File: config.mk
export PLATFORM = ihp-sg13g2
export DESIGN_NAME = lift_travel_timer
export DESIGN_NICKNAME = d
export VERILOG_FILES = /design/src/rtl/lift_travel_timer.sv
export SDC_FILE = /design/constraint.sdc
export NUM_CORES = 1
export LEC_CHECK = 0
export BUFFER_PORTS_ARGS = -buffer_cell sg13g2_buf_2
export CAP_MARGIN = 20
export CORE_AREA = 25 25 88 91
export CTS_CLUSTER_SIZE = 4
export DETAILED_ROUTE_END_ITERATION = 7
export DIE_AREA = 0 0 113 116
export GPL_ROUTABILITY_DRIVEN = 0
export SETUP_SLACK_MARGIN = 0.05
export SYNTH_ARGS = -nofsm -noshare
export SYNTH_HDL_FRONTEND = slang
export SYNTH_SLANG_ARGS = --single-unit
File: constraint.sdc
create_clock -name clk -period 1.1 [get_ports clk]
set_input_delay 0.165 -clock clk [delete_from_list [all_inputs] [get_ports clk]]
set_output_delay 0.165 -clock clk [all_outputs]
set_load 0.01 [all_outputs]
File: src/rtl/lift_travel_timer.sv
// Inter-floor travel down-counter.
// Ports:
//   clk, reset : clock, asynchronous active-high reset
//   load_i     : load TRAVEL_CYCLES-1 (start of a floor-to-floor trip)
//   dec_i      : decrement by one, saturating at zero
//   zero_o     : registered flag, high while the count is zero
module lift_travel_timer #(
  parameter int unsigned TRAVEL_CYCLES = 16
) (
  input  logic clk,
  input  logic reset,
  input  logic load_i,
  input  logic dec_i,
  output logic zero_o
);

  localparam int unsigned CNT_W = $clog2(TRAVEL_CYCLES + 1);

  logic [CNT_W-1:0] cnt_q, cnt_d;
  logic             zero_q, zero_d;

  // Next count; the zero flag is computed alongside so it stays registered.
  always_comb begin
    cnt_d  = cnt_q;
    zero_d = zero_q;
    if (load_i) begin
      cnt_d  = CNT_W'(TRAVEL_CYCLES - 1);
      zero_d = (TRAVEL_CYCLES == 1);
    end else if (dec_i && !zero_q) begin
      cnt_d  = cnt_q - CNT_W'(1);
      zero_d = (cnt_q == CNT_W'(1));
    end
  end

  always_ff @(posedge clk or posedge reset) begin
    if (reset) begin
      cnt_q  <= '0;
      zero_q <= 1'b1;
    end else begin
      cnt_q  <= cnt_d;
      zero_q <= zero_d;
    end
  end

  assign zero_o = zero_q;

endmodule : lift_travel_timer

Yosys cells after proc, flatten, opt, wreduce, memory -nomap -nowiden
Cells that the tools add are included.
{"block": "totals", "latch_bits": 0, "inputBits": 4, "out_inout_bits": 1, "ram_bits": 0, "mem_bits_ro": 0, "mem_count": 0, "register_bits": 6, "elab_cells": 11}
{"block": "op_classes", "n_lt_le_gt_ge": 0, "addsub": 1, "muxes": 4, "shift": 0, "n_reduce_logical": 3, "n_eq_ne": 1, "n_div": 0, "bitwise": 0, "n_mul": 0}
{"op": "5-bit two-way mux", "count": 2}
{"op": "5-bit by 1-bit == test with 1-bit output (second input constant)", "count": 1}
{"op": "5-bit by 1-bit subtractor with 5-bit output (second input constant)", "count": 1}
{"op": "1-bit two-way mux", "count": 2}
{"op": "2-bit nonzero test", "count": 1}
{"op": "1-bit logical AND", "count": 1}
{"op": "1-bit logical NOT", "count": 1}

Depth between registers and ports, before layout
Gate-level depths: netlist of run 1.
{"block": "depth", "ltp_word": 4, "depth_mapped": 3, "ltp_nobuf": 3}

Least setup slack after synthesis of run 1
No wires, ideal clock.
{"block": "synth_timing", "path_type": "register -> register", "start": "reg cnt_q[0]", "end": "reg cnt_q[4]", "period_less_slack_ps": 790, "path_slack_ps": 310, "n_path_buf": 0, "t_required_ps": 978, "path_stages_with_launch": 4, "arrival_time_ps": 668, "setup_time_ps": 122, "cell_sequence": "dfrbpq_1 nand3b_1 nor3_1 mux2_1"}
{"block": "synth_between", "elab_chain_len": 3}
{"element": "from (decl)", "line": "19", "source": "logic [CNT_W-1:0] cnt_q, cnt_d;"}
{"element": "from (signal assigned)", "line": "40", "source": "cnt_q <= cnt_d;"}
{"element": "5-bit by 1-bit subtractor with 5-bit output", "line": "30", "source": "cnt_d = cnt_q - CNT_W'(1);"}
{"element": "5-bit two-way mux", "line": "29", "source": "end else if (dec_i && !zero_q) begin"}
{"element": "5-bit two-way mux", "line": "26", "source": "if (load_i) begin"}
No other way between the ends. The select of a mux whose other input is x is not followed.
A chain may end at the register's enable or synchronous reset.

Worst setup path after layout of run 1
{"block": "layout_timing", "start": "reg cnt_q[0]", "end": "reg cnt_q[3]"}
The elaborated chain is that of the path after synthesis.

==> flow_summary.html, run 1 <==
<table>
<tr><th>Metric</th><th>Value</th></tr>
<tr><th colspan="2">Floorplanning</th></tr>
<tr><td>I/O pin total</td><td>5</td></tr>
<tr><td>Total Die Area</td><td>13100 sq um</td></tr>
<tr><td>Core Footprint</td><td>4010 sq um</td></tr>
<tr><td>Die span in x</td><td>113 um</td></tr>
<tr><td>Die Ht</td><td>116 um</td></tr>
<tr><td>Number of placement rows</td><td>17</td></tr>
<tr><td>Tap cell instance count</td><td>0</td></tr>
<tr><td>Starting density of the core</td><td>13.0%</td></tr>
<tr><th colspan="2">Power</th></tr>
<tr><td>Logic pwr share</td><td>5.1%</td></tr>
<tr><td>Clock network fraction of total power</td><td>24.8%</td></tr>
<tr><td>Highest ir drop seen on vdd</td><td>1.03 mV</td></tr>
<tr><td>Static leakage</td><td>215 nW</td></tr>
<tr><td>Net switching power</td><td>61.8 uW</td></tr>
<tr><td>Power share of the sequential group</td><td>70.1%</td></tr>
<tr><td>Internal power consumption</td><td>342 uW</td></tr>
<tr><td>Switching power share of the total</td><td>15.3%</td></tr>
<tr><td>Total power divided by cell area</td><td>692 nW/um^2</td></tr>
<tr><th colspan="2">Logic synthesis</th></tr>
<tr><td>Sequential cell area fraction in the yosys report</td><td>56.4%</td></tr>
<tr><td>Total standard cell area after synthesis</td><td>521 sq um</td></tr>
<tr><td>Syn nets</td><td>34</td></tr>
<tr><td>Number of warnings issued by yosys</td><td>1</td></tr>
<tr><td>Number of instances in the synthesized netlist</td><td>30</td></tr>
<tr><td>Average cell area after synthesis</td><td>17.4 sq um</td></tr>
<tr><td>Distinct cell type count after synthesis</td><td>15</td></tr>
<tr><td>Post-synthesis sequential element count</td><td>6</td></tr>
<tr><th colspan="2">Route</th></tr>
<tr><td>Routed wire per std cell</td><td>23.2 um</td></tr>
<tr><td>Length of routed wiring on Metal2</td><td>459 um</td></tr>
<tr><td>Detailed-routed wire length on Metal3</td><td>385 um</td></tr>
<tr><td>Number of detailed-route iterations in the first pass</td><td>2</td></tr>
<tr><td>Via count</td><td>216</td></tr>
<tr><td>Wire length on Metal4</td><td>14 um</td></tr>
<tr><td>Highest routed metal layer</td><td>Metal4</td></tr>
<tr><td>Antenna Violating Nets Remaining</td><td>0</td></tr>
<tr><td>Total routed wirelength</td><td>859 um</td></tr>
<tr><td>Detailed Route Iter0 Violations</td><td>31</td></tr>
<tr><td>Residual DRC count</td><td>0</td></tr>
<tr><td>Vias per Instance</td><td>5.84</td></tr>
<tr><th colspan="2">Global route</th></tr>
<tr><td>Initial antenna violation count</td><td>0</td></tr>
<tr><td>Total global routing overflow</td><td>0</td></tr>
<tr><td>Vias in the first global route</td><td>241</td></tr>
<tr><td>Pin count of the biggest net entering global routing</td><td>7</td></tr>
<tr><td>GRT Resource Usage Total</td><td>1.07%</td></tr>
<tr><td>Wire length of the first global-routing pass</td><td>1450 um</td></tr>
<tr><th colspan="2">Cells and area</th></tr>
<tr><td>Layout cell share with drive strength beyond 1</td><td>18.9%</td></tr>
<tr><td>Final instance area</td><td>584 sq um</td></tr>
<tr><td>Relative area change from synthesis to final layout</td><td>12.2%</td></tr>
<tr><td>Ant. Diodes</td><td>0</td></tr>
<tr><td>Count of nets after finishing</td><td>43</td></tr>
<tr><th colspan="2">Worst setup path</th></tr>
<tr><td>Max Fanout on Critical Path</td><td>5</td></tr>
<tr><td>Category of the most critical setup path</td><td>register to register</td></tr>
<tr><td>Critical Path Start Type</td><td>register</td></tr>
<tr><td>Required time at the endpoint of the critical path</td><td>1.13 ns</td></tr>
<tr><td>Worst endpoint data arrival time</td><td>0.90 ns</td></tr>
<tr><td>Critical path endpoint category</td><td>register</td></tr>
<tr><th colspan="2">STA</th></tr>
<tr><td>Final cycle utilization of the critical path</td><td>79.3%</td></tr>
<tr><td>Achievable frequency</td><td>1150 MHz</td></tr>
<tr><td>Number of max-fanout violations in the final report</td><td>0</td></tr>
<tr><td>Final Worst Setup Slack</td><td>0.228 ns</td></tr>
<tr><td>Rel. slew slack</td><td>92.0%</td></tr>
<tr><td>Total negative slack for setup checks</td><td>0 ns</td></tr>
<tr><td>Hold Worst Slack</td><td>0.259 ns</td></tr>
<tr><td>Worst-margin pin slew</td><td>0.201 ns</td></tr>
<tr><td>Number of slew-limit violations in the final report</td><td>0</td></tr>
<tr><td>Endpoints failing setup</td><td>0</td></tr>
<tr><td>Worst Skew</td><td>0.00225 ns</td></tr>
<tr><td>RSZ-0062 raised after global routing</td><td>false</td></tr>
<tr><td>Fin. Hold Viols</td><td>0</td></tr>
<tr><td>Final period demand of the worst path</td><td>0.872 ns</td></tr>
<tr><th colspan="2">Clocking</th></tr>
<tr><td>Number of buffers inserted during clock tree synthesis</td><td>3</td></tr>
<tr><td>Clock tree from TritonCTS</td><td>done</td></tr>
<tr><td>Count of cells resized by post-cts repair</td><td>0</td></tr>
<tr><td>Clock transition at the registers of the reported paths</td><td>0.04 ns</td></tr>
<tr><td>H-tree lvl count</td><td>1</td></tr>
<tr><td>CTS Sinks</td><td>6</td></tr>
<tr><td>Count of buffers added by post-CTS timing repair for setup</td><td>0</td></tr>
<tr><td>Buffers from clock root to sink, at most</td><td>2</td></tr>
<tr><td>Hold buffer count at CTS</td><td>0</td></tr>
<tr><td>Clock insertion delay at the later pin of the skew report</td><td>0.14 ns</td></tr>
<tr><td>Root buf cell</td><td>sg13g2_buf_2</td></tr>
<tr><th colspan="2">Flow run</th></tr>
<tr><td>Number of maximum-capacitance violations</td><td>0</td></tr>
<tr><th colspan="2">Placement</th></tr>
<tr><td>DP HPWL</td><td>693 um</td></tr>
<tr><td>Placed cell areas</td><td>557 sq um</td></tr>
<tr><td>Count of buffers from port buffering</td><td>4</td></tr>
<tr><td>Setup Slack @ Placement</td><td>0.220 ns</td></tr>
<tr><th colspan="2">Run status</th></tr>
<tr><td>Status</td><td>complete, no violations</td></tr>
<tr><th colspan="2">Worst hold path</th></tr>
<tr><td>Hold Crit Class</td><td>input port to register</td></tr>
</table>
## final cells by class
type | instances | area [sq um]
Multi-Input combinational cell | 19 | 200
Sequential cell | 6 | 294
Inverter | 5 | 27.2
Timing Repair Buffer | 4 | 36.3
Clock buffer | 3 | 27.2
Fill cell | 298 | 3430
## placed cells by master, fill, tap and decap left out
master / instances
sg13g2_or2_1: 2
sg13g2_inv_1: 5
sg13g2_o21ai_1: 3
sg13g2_nor4_1: 1
sg13g2_nand3_1: 2
sg13g2_nor2b_1: 1
sg13g2_or3_1: 1
sg13g2_dfrbpq_1: 6
sg13g2_nand2b_1: 1
sg13g2_nor2_1: 1
sg13g2_xnor2_1: 1
sg13g2_mux2_1: 2
sg13g2_nor3_1: 1
sg13g2_nand3b_1: 1
sg13g2_buf_2: 7
sg13g2_nand2_1: 2
## logic make-up (layout without fill, tap and decap cells)
| logic type | count (synthesis) | count (layout) | synth area share [%] |
|---|---|---|---|
| muxes | 2 | 2 | 6.97 |
| DFF | 6 | 6 | 56.4 |
| AOI/OAI and AO/OA | 3 | 3 | 5.23 |
| xor gates and xnor gates | 1 | 1 | 2.79 |
| and+or+nand+nor | 13 | 13 | 23.3 |
| buffers and inverters | 5 | 12 | 5.23 |
## power groups by stage
stage,Sequential [mW],Clock (mW),Combinational [mW]
after CTS,0.283,0.107,0.0210
after global routing,0.283,0.116,0.0241
after global placement,0.286,0,0.0195
after floorplan,0.285,0,0.0133
final,0.283,0.100,0.0206
after detailed placement,0.286,0,0.0208
## cells in the mapped netlist
cell             number  area, sq um
sg13g2_nor3_1         1         9.07
sg13g2_mux2_1         2         36.3
sg13g2_or2_1          2         18.1
sg13g2_o21ai_1        3         27.2
sg13g2_nand3_1        2         18.1
sg13g2_nand2b_1       1         9.07
sg13g2_nand2_1        2         14.5
sg13g2_inv_1          5         27.2
sg13g2_xnor2_1        1         14.5
sg13g2_nand3b_1       1         12.7
sg13g2_nor2_1         1         7.26
sg13g2_or3_1          1         12.7
sg13g2_nor2b_1        1         9.07
sg13g2_nor4_1         1         10.9
sg13g2_dfrbpq_1       6          294
## registers in the layout, indices dropped and copies added, names as in the netlist
name	cells
cnt_q	5
zero_o	1
## stage by stage
| step | util [%] | power, mW | cells |
|---|---|---|---|
| after floorplan | - | 0.298 | 30 |
| after global placement | 13.9 | 0.305 | 34 |
| after detailed placement | 13.9 | 0.307 | 34 |
| after CTS | 14.6 | 0.411 | 37 |
| after global routing | 14.6 | 0.423 | 37 |
| final | 14.6 | 0.404 | 37 |
## final timing paths
kind	startpoint	endpoint	slack [ns]	cells past startpoint
min	load_i	cnt_q[4]	0.26	3
max reg2reg	cnt_q[0]	cnt_q[3]	0.23	3
max	cnt_q[0]	cnt_q[3]	0.23	3
max in group asynchronous	reset	zero_o	0.72	2
min in group asynchronous	reset	cnt_q[3]	0.36	2
min reg2reg	cnt_q[0]	cnt_q[0]	0.34	2
## layer usage
metal | up-vias | global-route usage [%]
Metal1 | 118 | -
Metal5 | - | 0
Metal4 | 0 | 0
Metal2 | 94 | 2.46
Metal3 | 4 | 1.88
## worst max-delay path, stage by stage, from the launching register on
cell and delay, ns:
sg13g2_dfrbpq_1 0.19, sg13g2_nand3b_1 0.21, sg13g2_or3_1 0.21, sg13g2_mux2_1 0.14
(Power assumes the default switching activity.)
==> run 2: changes to the inputs <==
Clock period 1.1 ns to 0.9 ns, I/O delays scaled along.
==> flow_summary.html, run 2 (synthesis results as in run 1) <==
<table>
<tr><th>Metric</th><th>Value</th></tr>
<tr><th colspan="2">STA</th></tr>
<tr><td>Final cycle utilization of the critical path</td><td>87.2% (was 79.3%)</td></tr>
<tr><td>RSZ-0062 raised after global routing</td><td>false (unchanged)</td></tr>
<tr><td>Fin. Hold Viols</td><td>0 (unchanged)</td></tr>
<tr><td>Hold Worst Slack</td><td>0.224 ns (was 0.259 ns)</td></tr>
<tr><td>Total negative slack for setup checks</td><td>0 ns (unchanged)</td></tr>
<tr><td>Number of max-fanout violations in the final report</td><td>0 (unchanged)</td></tr>
<tr><td>Rel. slew slack</td><td>93.4% (was 92.0%)</td></tr>
<tr><td>Achievable frequency</td><td>1270 MHz (was 1150 MHz)</td></tr>
<tr><td>Number of slew-limit violations in the final report</td><td>0 (unchanged)</td></tr>
<tr><td>Endpoints failing setup</td><td>0 (unchanged)</td></tr>
<tr><td>Worst-margin pin slew</td><td>0.166 ns (was 0.201 ns)</td></tr>
<tr><td>Worst Skew</td><td>0.00106 ns (was 0.00225 ns)</td></tr>
<tr><td>Final period demand of the worst path</td><td>0.784 ns (was 0.872 ns)</td></tr>
<tr><th colspan="2">Power</th></tr>
<tr><td>Highest ir drop seen on vdd</td><td>2.43 mV (was 1.03 mV)</td></tr>
<tr><td>Static leakage</td><td>213 nW (was 215 nW)</td></tr>
<tr><td>Power, Total</td><td>501 uW (was 404 uW)</td></tr>
<tr><td>Total power divided by cell area</td><td>846 nW/um^2 (was 692 nW/um^2)</td></tr>
<tr><th colspan="2">Cells and area</th></tr>
<tr><td>Most used cells in the layout excluding fill and tap cells</td><td>sg13g2_buf_2, sg13g2_dfrbpq_1, sg13g2_inv_1 (unchanged)</td></tr>
<tr><td>Area occupied by registers</td><td>294 sq um (unchanged)</td></tr>
<tr><td>Number of fill cells in the layout</td><td>308 (was 298)</td></tr>
<tr><td>Layout cell share with drive strength beyond 1</td><td>18.4% (was 18.9%)</td></tr>
<tr><td>Ant. Diodes</td><td>0 (unchanged)</td></tr>
<tr><td>Relative area change from synthesis to final layout</td><td>13.6% (was 12.2%)</td></tr>
<tr><td>Multi-input combinational cell area</td><td>200 sq um (unchanged)</td></tr>
<tr><td>Largest register FFs</td><td>5 (unchanged)</td></tr>
<tr><td>Top register by number of flip-flops</td><td>cnt_q (unchanged)</td></tr>
<tr><td>Count of nets after finishing</td><td>44 (was 43)</td></tr>
<tr><td>Commonest non-fill, non-tap cell in the layout</td><td>sg13g2_buf_2 (unchanged)</td></tr>
<tr><th colspan="2">Clocking</th></tr>
<tr><td>Clock insertion delay at the later pin of the skew report</td><td>0.15 ns (was 0.14 ns)</td></tr>
<tr><td>Root buf cell</td><td>sg13g2_buf_2 (unchanged)</td></tr>
<tr><td>Count of buffers added by post-CTS timing repair for setup</td><td>0 (unchanged)</td></tr>
<tr><td>Hold buffer count at CTS</td><td>0 (unchanged)</td></tr>
<tr><td>Count of cells resized by post-cts repair</td><td>0 (unchanged)</td></tr>
<tr><td>Number of buffers inserted during clock tree synthesis</td><td>3 (unchanged)</td></tr>
<tr><td>H-tree lvl count</td><td>1 (unchanged)</td></tr>
<tr><td>Clock tree from TritonCTS</td><td>done (unchanged)</td></tr>
<tr><td>Clock transition at the registers of the reported paths</td><td>0.04 ns (about the same)</td></tr>
<tr><td>CTS Sinks</td><td>6 (unchanged)</td></tr>
<tr><td>Buffers from clock root to sink, at most</td><td>2 (unchanged)</td></tr>
<tr><th colspan="2">Worst hold path</th></tr>
<tr><td>Hold Crit Class</td><td>input port to register (unchanged)</td></tr>
<tr><td>Hold path depth</td><td>3 (unchanged)</td></tr>
<tr><th colspan="2">Route</th></tr>
<tr><td>Residual DRC count</td><td>0 (unchanged)</td></tr>
<tr><td>Length of routed wiring on Metal2</td><td>483 um (was 459 um)</td></tr>
<tr><td>Vias per Instance</td><td>5.92 (was 5.84)</td></tr>
<tr><td>Number of detailed-route iterations in the first pass</td><td>2 (unchanged)</td></tr>
<tr><td>Via count</td><td>225 (was 216)</td></tr>
<tr><td>Antenna Violating Nets Remaining</td><td>0 (unchanged)</td></tr>
<tr><td>Routed wire per std cell</td><td>23.1 um (was 23.2 um)</td></tr>
<tr><td>Total routed wirelength</td><td>876 um (was 859 um)</td></tr>
<tr><td>Detailed-routed wire length on Metal3</td><td>387 um (was 385 um)</td></tr>
<tr><td>Detailed Route Iter0 Violations</td><td>18 (was 31)</td></tr>
<tr><td>Wire length on Metal4</td><td>4 um (was 14 um)</td></tr>
<tr><th colspan="2">Flow run</th></tr>
<tr><td>Number of maximum-capacitance violations</td><td>0 (unchanged)</td></tr>
<tr><th colspan="2">Placement</th></tr>
<tr><td>Count of buffers from port buffering</td><td>4 (unchanged)</td></tr>
<tr><td>DP HPWL</td><td>703 um (was 693 um)</td></tr>
<tr><th colspan="2">Worst setup path</th></tr>
<tr><td>Critical Path Start Type</td><td>register (unchanged)</td></tr>
<tr><td>Category of the most critical setup path</td><td>register to register (unchanged)</td></tr>
<tr><td>Worst endpoint data arrival time</td><td>0.80 ns (was 0.90 ns)</td></tr>
<tr><td>Depth of the worst register-to-register path</td><td>4 (was 3)</td></tr>
<tr><td>Critical path endpoint category</td><td>register (unchanged)</td></tr>
<tr><td>Required time at the endpoint of the critical path</td><td>0.92 ns (was 1.13 ns)</td></tr>
<tr><td>Max Fanout on Critical Path</td><td>3 (was 5)</td></tr>
<tr><th colspan="2">Floorplanning</th></tr>
<tr><td>I/O pin total</td><td>5 (unchanged)</td></tr>
<tr><td>Core Footprint</td><td>4010 sq um (unchanged)</td></tr>
<tr><td>Die Ht</td><td>116 um (unchanged)</td></tr>
<tr><td>Total Die Area</td><td>13100 sq um (unchanged)</td></tr>
<tr><td>Number of placement rows</td><td>17 (unchanged)</td></tr>
<tr><td>Die span in x</td><td>113 um (unchanged)</td></tr>
<tr><td>Starting density of the core</td><td>13.0% (unchanged)</td></tr>
<tr><td>Tap cell instance count</td><td>0 (unchanged)</td></tr>
<tr><th colspan="2">Global route</th></tr>
<tr><td>Wire length of the first global-routing pass</td><td>1470 um (was 1450 um)</td></tr>
<tr><td>Initial antenna violation count</td><td>0 (unchanged)</td></tr>
<tr><td>GRT Resource Usage Total</td><td>1.09% (was 1.07%)</td></tr>
<tr><td>Vias in the first global route</td><td>252 (was 241)</td></tr>
<tr><td>Total global routing overflow</td><td>0 (unchanged)</td></tr>
<tr><td>Pin count of the biggest net entering global routing</td><td>7 (unchanged)</td></tr>
<tr><th colspan="2">Run status</th></tr>
<tr><td>Status</td><td>complete, no violations (unchanged)</td></tr>
</table>
==> run 2: cell count changes in the layout (fill, tap and decap cells not counted), sizes merged <==
| cell | delta |
|---|---|
| buf | +1 |
==> run 2: critical path: stages, from the launching register on <==
cell,delay (ns)
sg13g2_dfrbpq_1,0.19
sg13g2_nand3b_1,0.15
sg13g2_buf_1,0.13
sg13g2_o21ai_1,0.09
sg13g2_nand3_1,0.09
==> run 2: area by class of cell <==
cell class	instances	share of cell area, %
clock buffer	3	4.60
inverter	5	4.60
timing repair buffer	5	7.36
sequential	6	49.7
multi-input combinational	19	33.7
==> run 2: power by group <==
part	total (mW)	switching, mW	internal [mW]
clock	0.128	0.0625	0.0655
sequential	0.346	0.00438	0.342
combinational	0.0261	0.0145	0.0116
==> run 2: per-layer routing <==
layer | GRT usage (%) | part of all wire (%)
Metal3 | 1.68 | 44
Metal2 | 2.78 | 55
Metal5 | 0 | 0
Metal4 | 0 | 0.46
==> run 2: worst paths after layout <==
| path | from | slack, ns | to |
|---|---|---|---|
| setup / recovery | cnt_q[0] | 0.12 | cnt_q[2] |
| max in group asynchronous | reset | 0.56 | cnt_q[4] |
| min in group asynchronous | reset | 0.32 | cnt_q[1] |
| hold / removal | load_i | 0.22 | cnt_q[4] |
| hold reg to reg | zero_o | 0.35 | zero_o |
| setup reg to reg | cnt_q[0] | 0.12 | cnt_q[2] |
==> run 2: per-stage QoR <==
| stage | utilization (%) | instance area (sq um) | instances | worst slack (ns) |
|---|---|---|---|---|
| 6_report | 14.8 | 591 | 38 | 0.116 |
| 5_1_grt | 14.8 | 591 | 38 | 0.0608 |
| 4_1_cts | 14.8 | 591 | 38 | 0.111 |
| 3_5_place_dp | 14.1 | 564 | 35 | 0.126 |
| 3_3_place_gp | 14.1 | 564 | 35 | 0.119 |
| 2_1_floorplan | - | 521 | 30 | 0.110 |
==> run 3: changes to the inputs <==
Settings changed: MAX_ROUTING_LAYER set to Metal4, RECOVER_POWER set to 50.
Clock period 0.9 ns to 0.8 ns, I/O delays scaled along.
==> flow_summary.html, run 3 (synthesis results as in run 1) <==
<table>
<tr><th>Metric</th><th>Value</th></tr>
<tr><th colspan="2">Route</th></tr>
<tr><td>Residual DRC count</td><td>0 (unchanged)</td></tr>
<tr><td>Detailed-routed wire length on Metal3</td><td>444 um (was 387 um)</td></tr>
<tr><td>Length of routed wiring on Metal2</td><td>492 um (was 483 um)</td></tr>
<tr><td>Detailed Route Iter0 Violations</td><td>20 (was 18)</td></tr>
<tr><td>Total routed wirelength</td><td>943 um (was 876 um)</td></tr>
<tr><td>Via count</td><td>242 (was 225)</td></tr>
<tr><td>Antenna Violating Nets Remaining</td><td>0 (unchanged)</td></tr>
<tr><td>Vias per Instance</td><td>5.50 (was 5.92)</td></tr>
<tr><td>Routed wire per std cell</td><td>21.4 um (was 23.1 um)</td></tr>
<tr><td>Number of detailed-route iterations in the first pass</td><td>4 (was 2)</td></tr>
<tr><td>Wire length on Metal4</td><td>6 um (was 4 um)</td></tr>
<tr><th colspan="2">Clocking</th></tr>
<tr><td>Clock insertion delay at the later pin of the skew report</td><td>0.14 ns (was 0.15 ns)</td></tr>
<tr><td>Root buf cell</td><td>sg13g2_buf_2 (unchanged)</td></tr>
<tr><td>Buffers from clock root to sink, at most</td><td>2 (unchanged)</td></tr>
<tr><td>Number of buffers inserted during clock tree synthesis</td><td>3 (unchanged)</td></tr>
<tr><td>Clock tree from TritonCTS</td><td>done (unchanged)</td></tr>
<tr><td>H-tree lvl count</td><td>1 (unchanged)</td></tr>
<tr><td>Clock transition at the registers of the reported paths</td><td>0.04 ns (about the same)</td></tr>
<tr><td>CTS Sinks</td><td>6 (unchanged)</td></tr>
<tr><th colspan="2">Cells and area</th></tr>
<tr><td>Layout cell share with drive strength beyond 1</td><td>25.0% (was 18.4%)</td></tr>
<tr><td>Top register by number of flip-flops</td><td>cnt_q (unchanged)</td></tr>
<tr><td>Ant. Diodes</td><td>0 (unchanged)</td></tr>
<tr><td>Commonest non-fill, non-tap cell in the layout</td><td>sg13g2_buf_2 (unchanged)</td></tr>
<tr><td>Most used cells in the layout excluding fill and tap cells</td><td>sg13g2_buf_2, sg13g2_inv_1, sg13g2_dfrbpq_1, sg13g2_buf_1, sg13g2_o21ai_1 (was sg13g2_buf_2, sg13g2_dfrbpq_1, sg13g2_inv_1)</td></tr>
<tr><td>Count of nets after finishing</td><td>50 (was 44)</td></tr>
<tr><td>Relative area change from synthesis to final layout</td><td>27.2% (was 13.6%)</td></tr>
<tr><td>Core Util, Final</td><td>16.5% (was 14.8%)</td></tr>
<tr><td>Non-Filler Instances</td><td>44 (was 38)</td></tr>
<tr><td>Largest register FFs</td><td>5 (unchanged)</td></tr>
<tr><td>Final instance area</td><td>662 sq um (was 591 sq um)</td></tr>
<tr><th colspan="2">Global route</th></tr>
<tr><td>Wire length of the first global-routing pass</td><td>1380 um (was 1470 um)</td></tr>
<tr><td>Pin count of the biggest net entering global routing</td><td>7 (unchanged)</td></tr>
<tr><td>Initial antenna violation count</td><td>0 (unchanged)</td></tr>
<tr><td>Vias in the first global route</td><td>247 (was 252)</td></tr>
<tr><td>Total global routing overflow</td><td>0 (unchanged)</td></tr>
<tr><td>GRT Resource Usage Total</td><td>1.41% (was 1.09%)</td></tr>
<tr><th colspan="2">Worst hold path</th></tr>
<tr><td>Hold Crit Class</td><td>input port to register (unchanged)</td></tr>
<tr><td>Hold path depth</td><td>3 (unchanged)</td></tr>
<tr><th colspan="2">STA</th></tr>
<tr><td>Number of max-fanout violations in the final report</td><td>0 (unchanged)</td></tr>
<tr><td>Worst-margin pin slew</td><td>0.170 ns (was 0.166 ns)</td></tr>
<tr><td>Endpoints failing setup</td><td>1 (was 0)</td></tr>
<tr><td>Achievable frequency</td><td>1240 MHz (was 1270 MHz)</td></tr>
<tr><td>Rel. slew slack</td><td>93.2% (was 93.4%)</td></tr>
<tr><td>Final Worst Setup Slack</td><td>-0.00570 ns (was 0.116 ns)</td></tr>
<tr><td>RSZ-0062 raised after global routing</td><td>true (was false)</td></tr>
<tr><td>Fin. Hold Viols</td><td>0 (unchanged)</td></tr>
<tr><td>Hold Worst Slack</td><td>0.225 ns (was 0.224 ns)</td></tr>
<tr><td>Number of slew-limit violations in the final report</td><td>0 (unchanged)</td></tr>
<tr><td>Final cycle utilization of the critical path</td><td>101% (was 87.2%)</td></tr>
<tr><td>Final period demand of the worst path</td><td>0.806 ns (was 0.784 ns)</td></tr>
<tr><td>Worst Skew</td><td>0.000181 ns (was 0.00106 ns)</td></tr>
<tr><th colspan="2">Worst setup path</th></tr>
<tr><td>Required time at the endpoint of the critical path</td><td>0.83 ns (was 0.92 ns)</td></tr>
<tr><td>Depth of the worst register-to-register path</td><td>4 (unchanged)</td></tr>
<tr><td>Critical path's slowest cell</td><td>sg13g2_dfrbpq_1 (unchanged)</td></tr>
<tr><td>Family of cells with the greatest summed delay on the critical path</td><td>simple AND/OR/NAND/NOR gates (unchanged)</td></tr>
<tr><td>Depth of the critical timing path with buffers and inverters included</td><td>4 (unchanged)</td></tr>
<tr><td>Max Fanout on Critical Path</td><td>3 (unchanged)</td></tr>
<tr><td>CP cell instances</td><td>nand3b_1, buf_1, nor3_2, mux2_1 (was nand3b_1, buf_1, o21ai_1, nand3_1)</td></tr>
<tr><td>Critical path buffers and inverters</td><td>1 (unchanged)</td></tr>
<tr><td>Crit-path max cell delay</td><td>0.18 ns (was 0.19 ns)</td></tr>
<tr><td>Critical path endpoint category</td><td>register (unchanged)</td></tr>
<tr><td>Category of the most critical setup path</td><td>register to register (unchanged)</td></tr>
<tr><td>Critical Path Start Type</td><td>register (unchanged)</td></tr>
<tr><td>Worst endpoint data arrival time</td><td>0.83 ns (was 0.80 ns)</td></tr>
<tr><th colspan="2">Power</th></tr>
<tr><td>Clock network fraction of total power</td><td>24.4% (was 25.6%)</td></tr>
<tr><td>Power share of the sequential group</td><td>68.3% (was 69.2%)</td></tr>
<tr><td>Highest ir drop seen on vdd</td><td>2.05 mV (was 2.43 mV)</td></tr>
<tr><td>Net switching power</td><td>89.8 uW (was 81.4 uW)</td></tr>
<tr><td>Internal power consumption</td><td>480 uW (was 419 uW)</td></tr>
<tr><td>Switching power share of the total</td><td>15.7% (was 16.3%)</td></tr>
<tr><td>Total power divided by cell area</td><td>861 nW/um^2 (was 846 nW/um^2)</td></tr>
<tr><td>Logic pwr share</td><td>7.3% (was 5.2%)</td></tr>
<tr><td>Static leakage</td><td>211 nW (was 213 nW)</td></tr>
<tr><td>Power, Total</td><td>570 uW (was 501 uW)</td></tr>
<tr><th colspan="2">Floorplanning</th></tr>
<tr><td>Die Ht</td><td>116 um (unchanged)</td></tr>
<tr><td>Number of placement rows</td><td>17 (unchanged)</td></tr>
<tr><td>I/O pin total</td><td>5 (unchanged)</td></tr>
<tr><td>Tap cell instance count</td><td>0 (unchanged)</td></tr>
<tr><td>Total Die Area</td><td>13100 sq um (unchanged)</td></tr>
<tr><td>Die span in x</td><td>113 um (unchanged)</td></tr>
<tr><td>Core Footprint</td><td>4010 sq um (unchanged)</td></tr>
<tr><td>Starting density of the core</td><td>13.0% (unchanged)</td></tr>
<tr><th colspan="2">Placement</th></tr>
<tr><td>Count of buffers from port buffering</td><td>4 (unchanged)</td></tr>
<tr><td>Number of placed instances with taps included</td><td>36 (was 35)</td></tr>
<tr><td>DP HPWL</td><td>687 um (was 703 um)</td></tr>
<tr><td>Placed cell areas</td><td>572 sq um (was 564 sq um)</td></tr>
<tr><th colspan="2">Run status</th></tr>
<tr><td>Status</td><td>finished, violations left (was complete, no violations)</td></tr>
<tr><td>Violated checks</td><td>setup timing</td></tr>
<tr><th colspan="2">Flow run</th></tr>
<tr><td>Number of maximum-capacitance violations</td><td>0 (unchanged)</td></tr>
</table>
-- run 3: per-layer routing --
| layer | global-route usage [%] | part of all wire (%) | up-vias |
|---|---|---|---|
| Metal1 | - | - | 131 |
| Metal2 | 2.25 | 52 | 107 |
| Metal3 | 1.88 | 47 | 4 |
| Metal4 | 0 | 0.64 | 0 |
| Metal5 | - | 0 | - |
-- run 3: stage by stage --
| step | setup slack [ns] | TNS, ns |
|---|---|---|
| after floorplan | 0.0103 | 0 |
| after global placement | -0.00238 | -0.00238 |
| after detailed placement | -0.0108 | -0.0108 |
| after CTS | 0.0275 | 0 |
| after global routing | -0.0506 | -0.157 |
| final | -0.00570 | -0.00570 |
-- run 3: power groups by stage --
stage	clock network [mW]	logic [mW]	registers, mW
floorplan	0	0.0183	0.392
global placement	0	0.0308	0.392
detailed placement	0	0.0317	0.393
CTS	0.143	0.0329	0.389
global route	0.160	0.0467	0.390
finish	0.139	0.0415	0.390
-- run 3: what timing repair did --
item	CTS	global route
gates cloned	0	0
setup buffers	1	4
hold buffers	0	0
pin swaps	0	4
endpoints found under the setup margin	2	5
gates resized for setup	0	5
-- run 3: worst register-to-register path: stages, from the launching register on --
cell and delay, ns:
sg13g2_dfrbpq_1 0.18, sg13g2_nand3b_1 0.16, sg13g2_buf_1 0.11, sg13g2_nor3_2 0.07, sg13g2_mux2_1 0.17
-- run 3: layout make-up --
type / count / area, sq um
fill: 298 / 3350
sequential: 6 / 296
multi-input combinational: 19 / 207
timing repair buffer: 11 / 105
clock buffer: 3 / 27.2
inverter: 5 / 27.2
-- run 3: final timing paths --
path / start / slack (ns) / to
worst max-delay path: cnt_q[0] / -0.006 / cnt_q[4]
worst min-delay path: load_i / 0.23 / cnt_q[1]
worst max register to register: cnt_q[0] / -0.006 / cnt_q[4]
worst min register to register: cnt_q[2] / 0.35 / cnt_q[2]
max in group asynchronous: reset / 0.47 / zero_o
min in group asynchronous: reset / 0.31 / zero_o
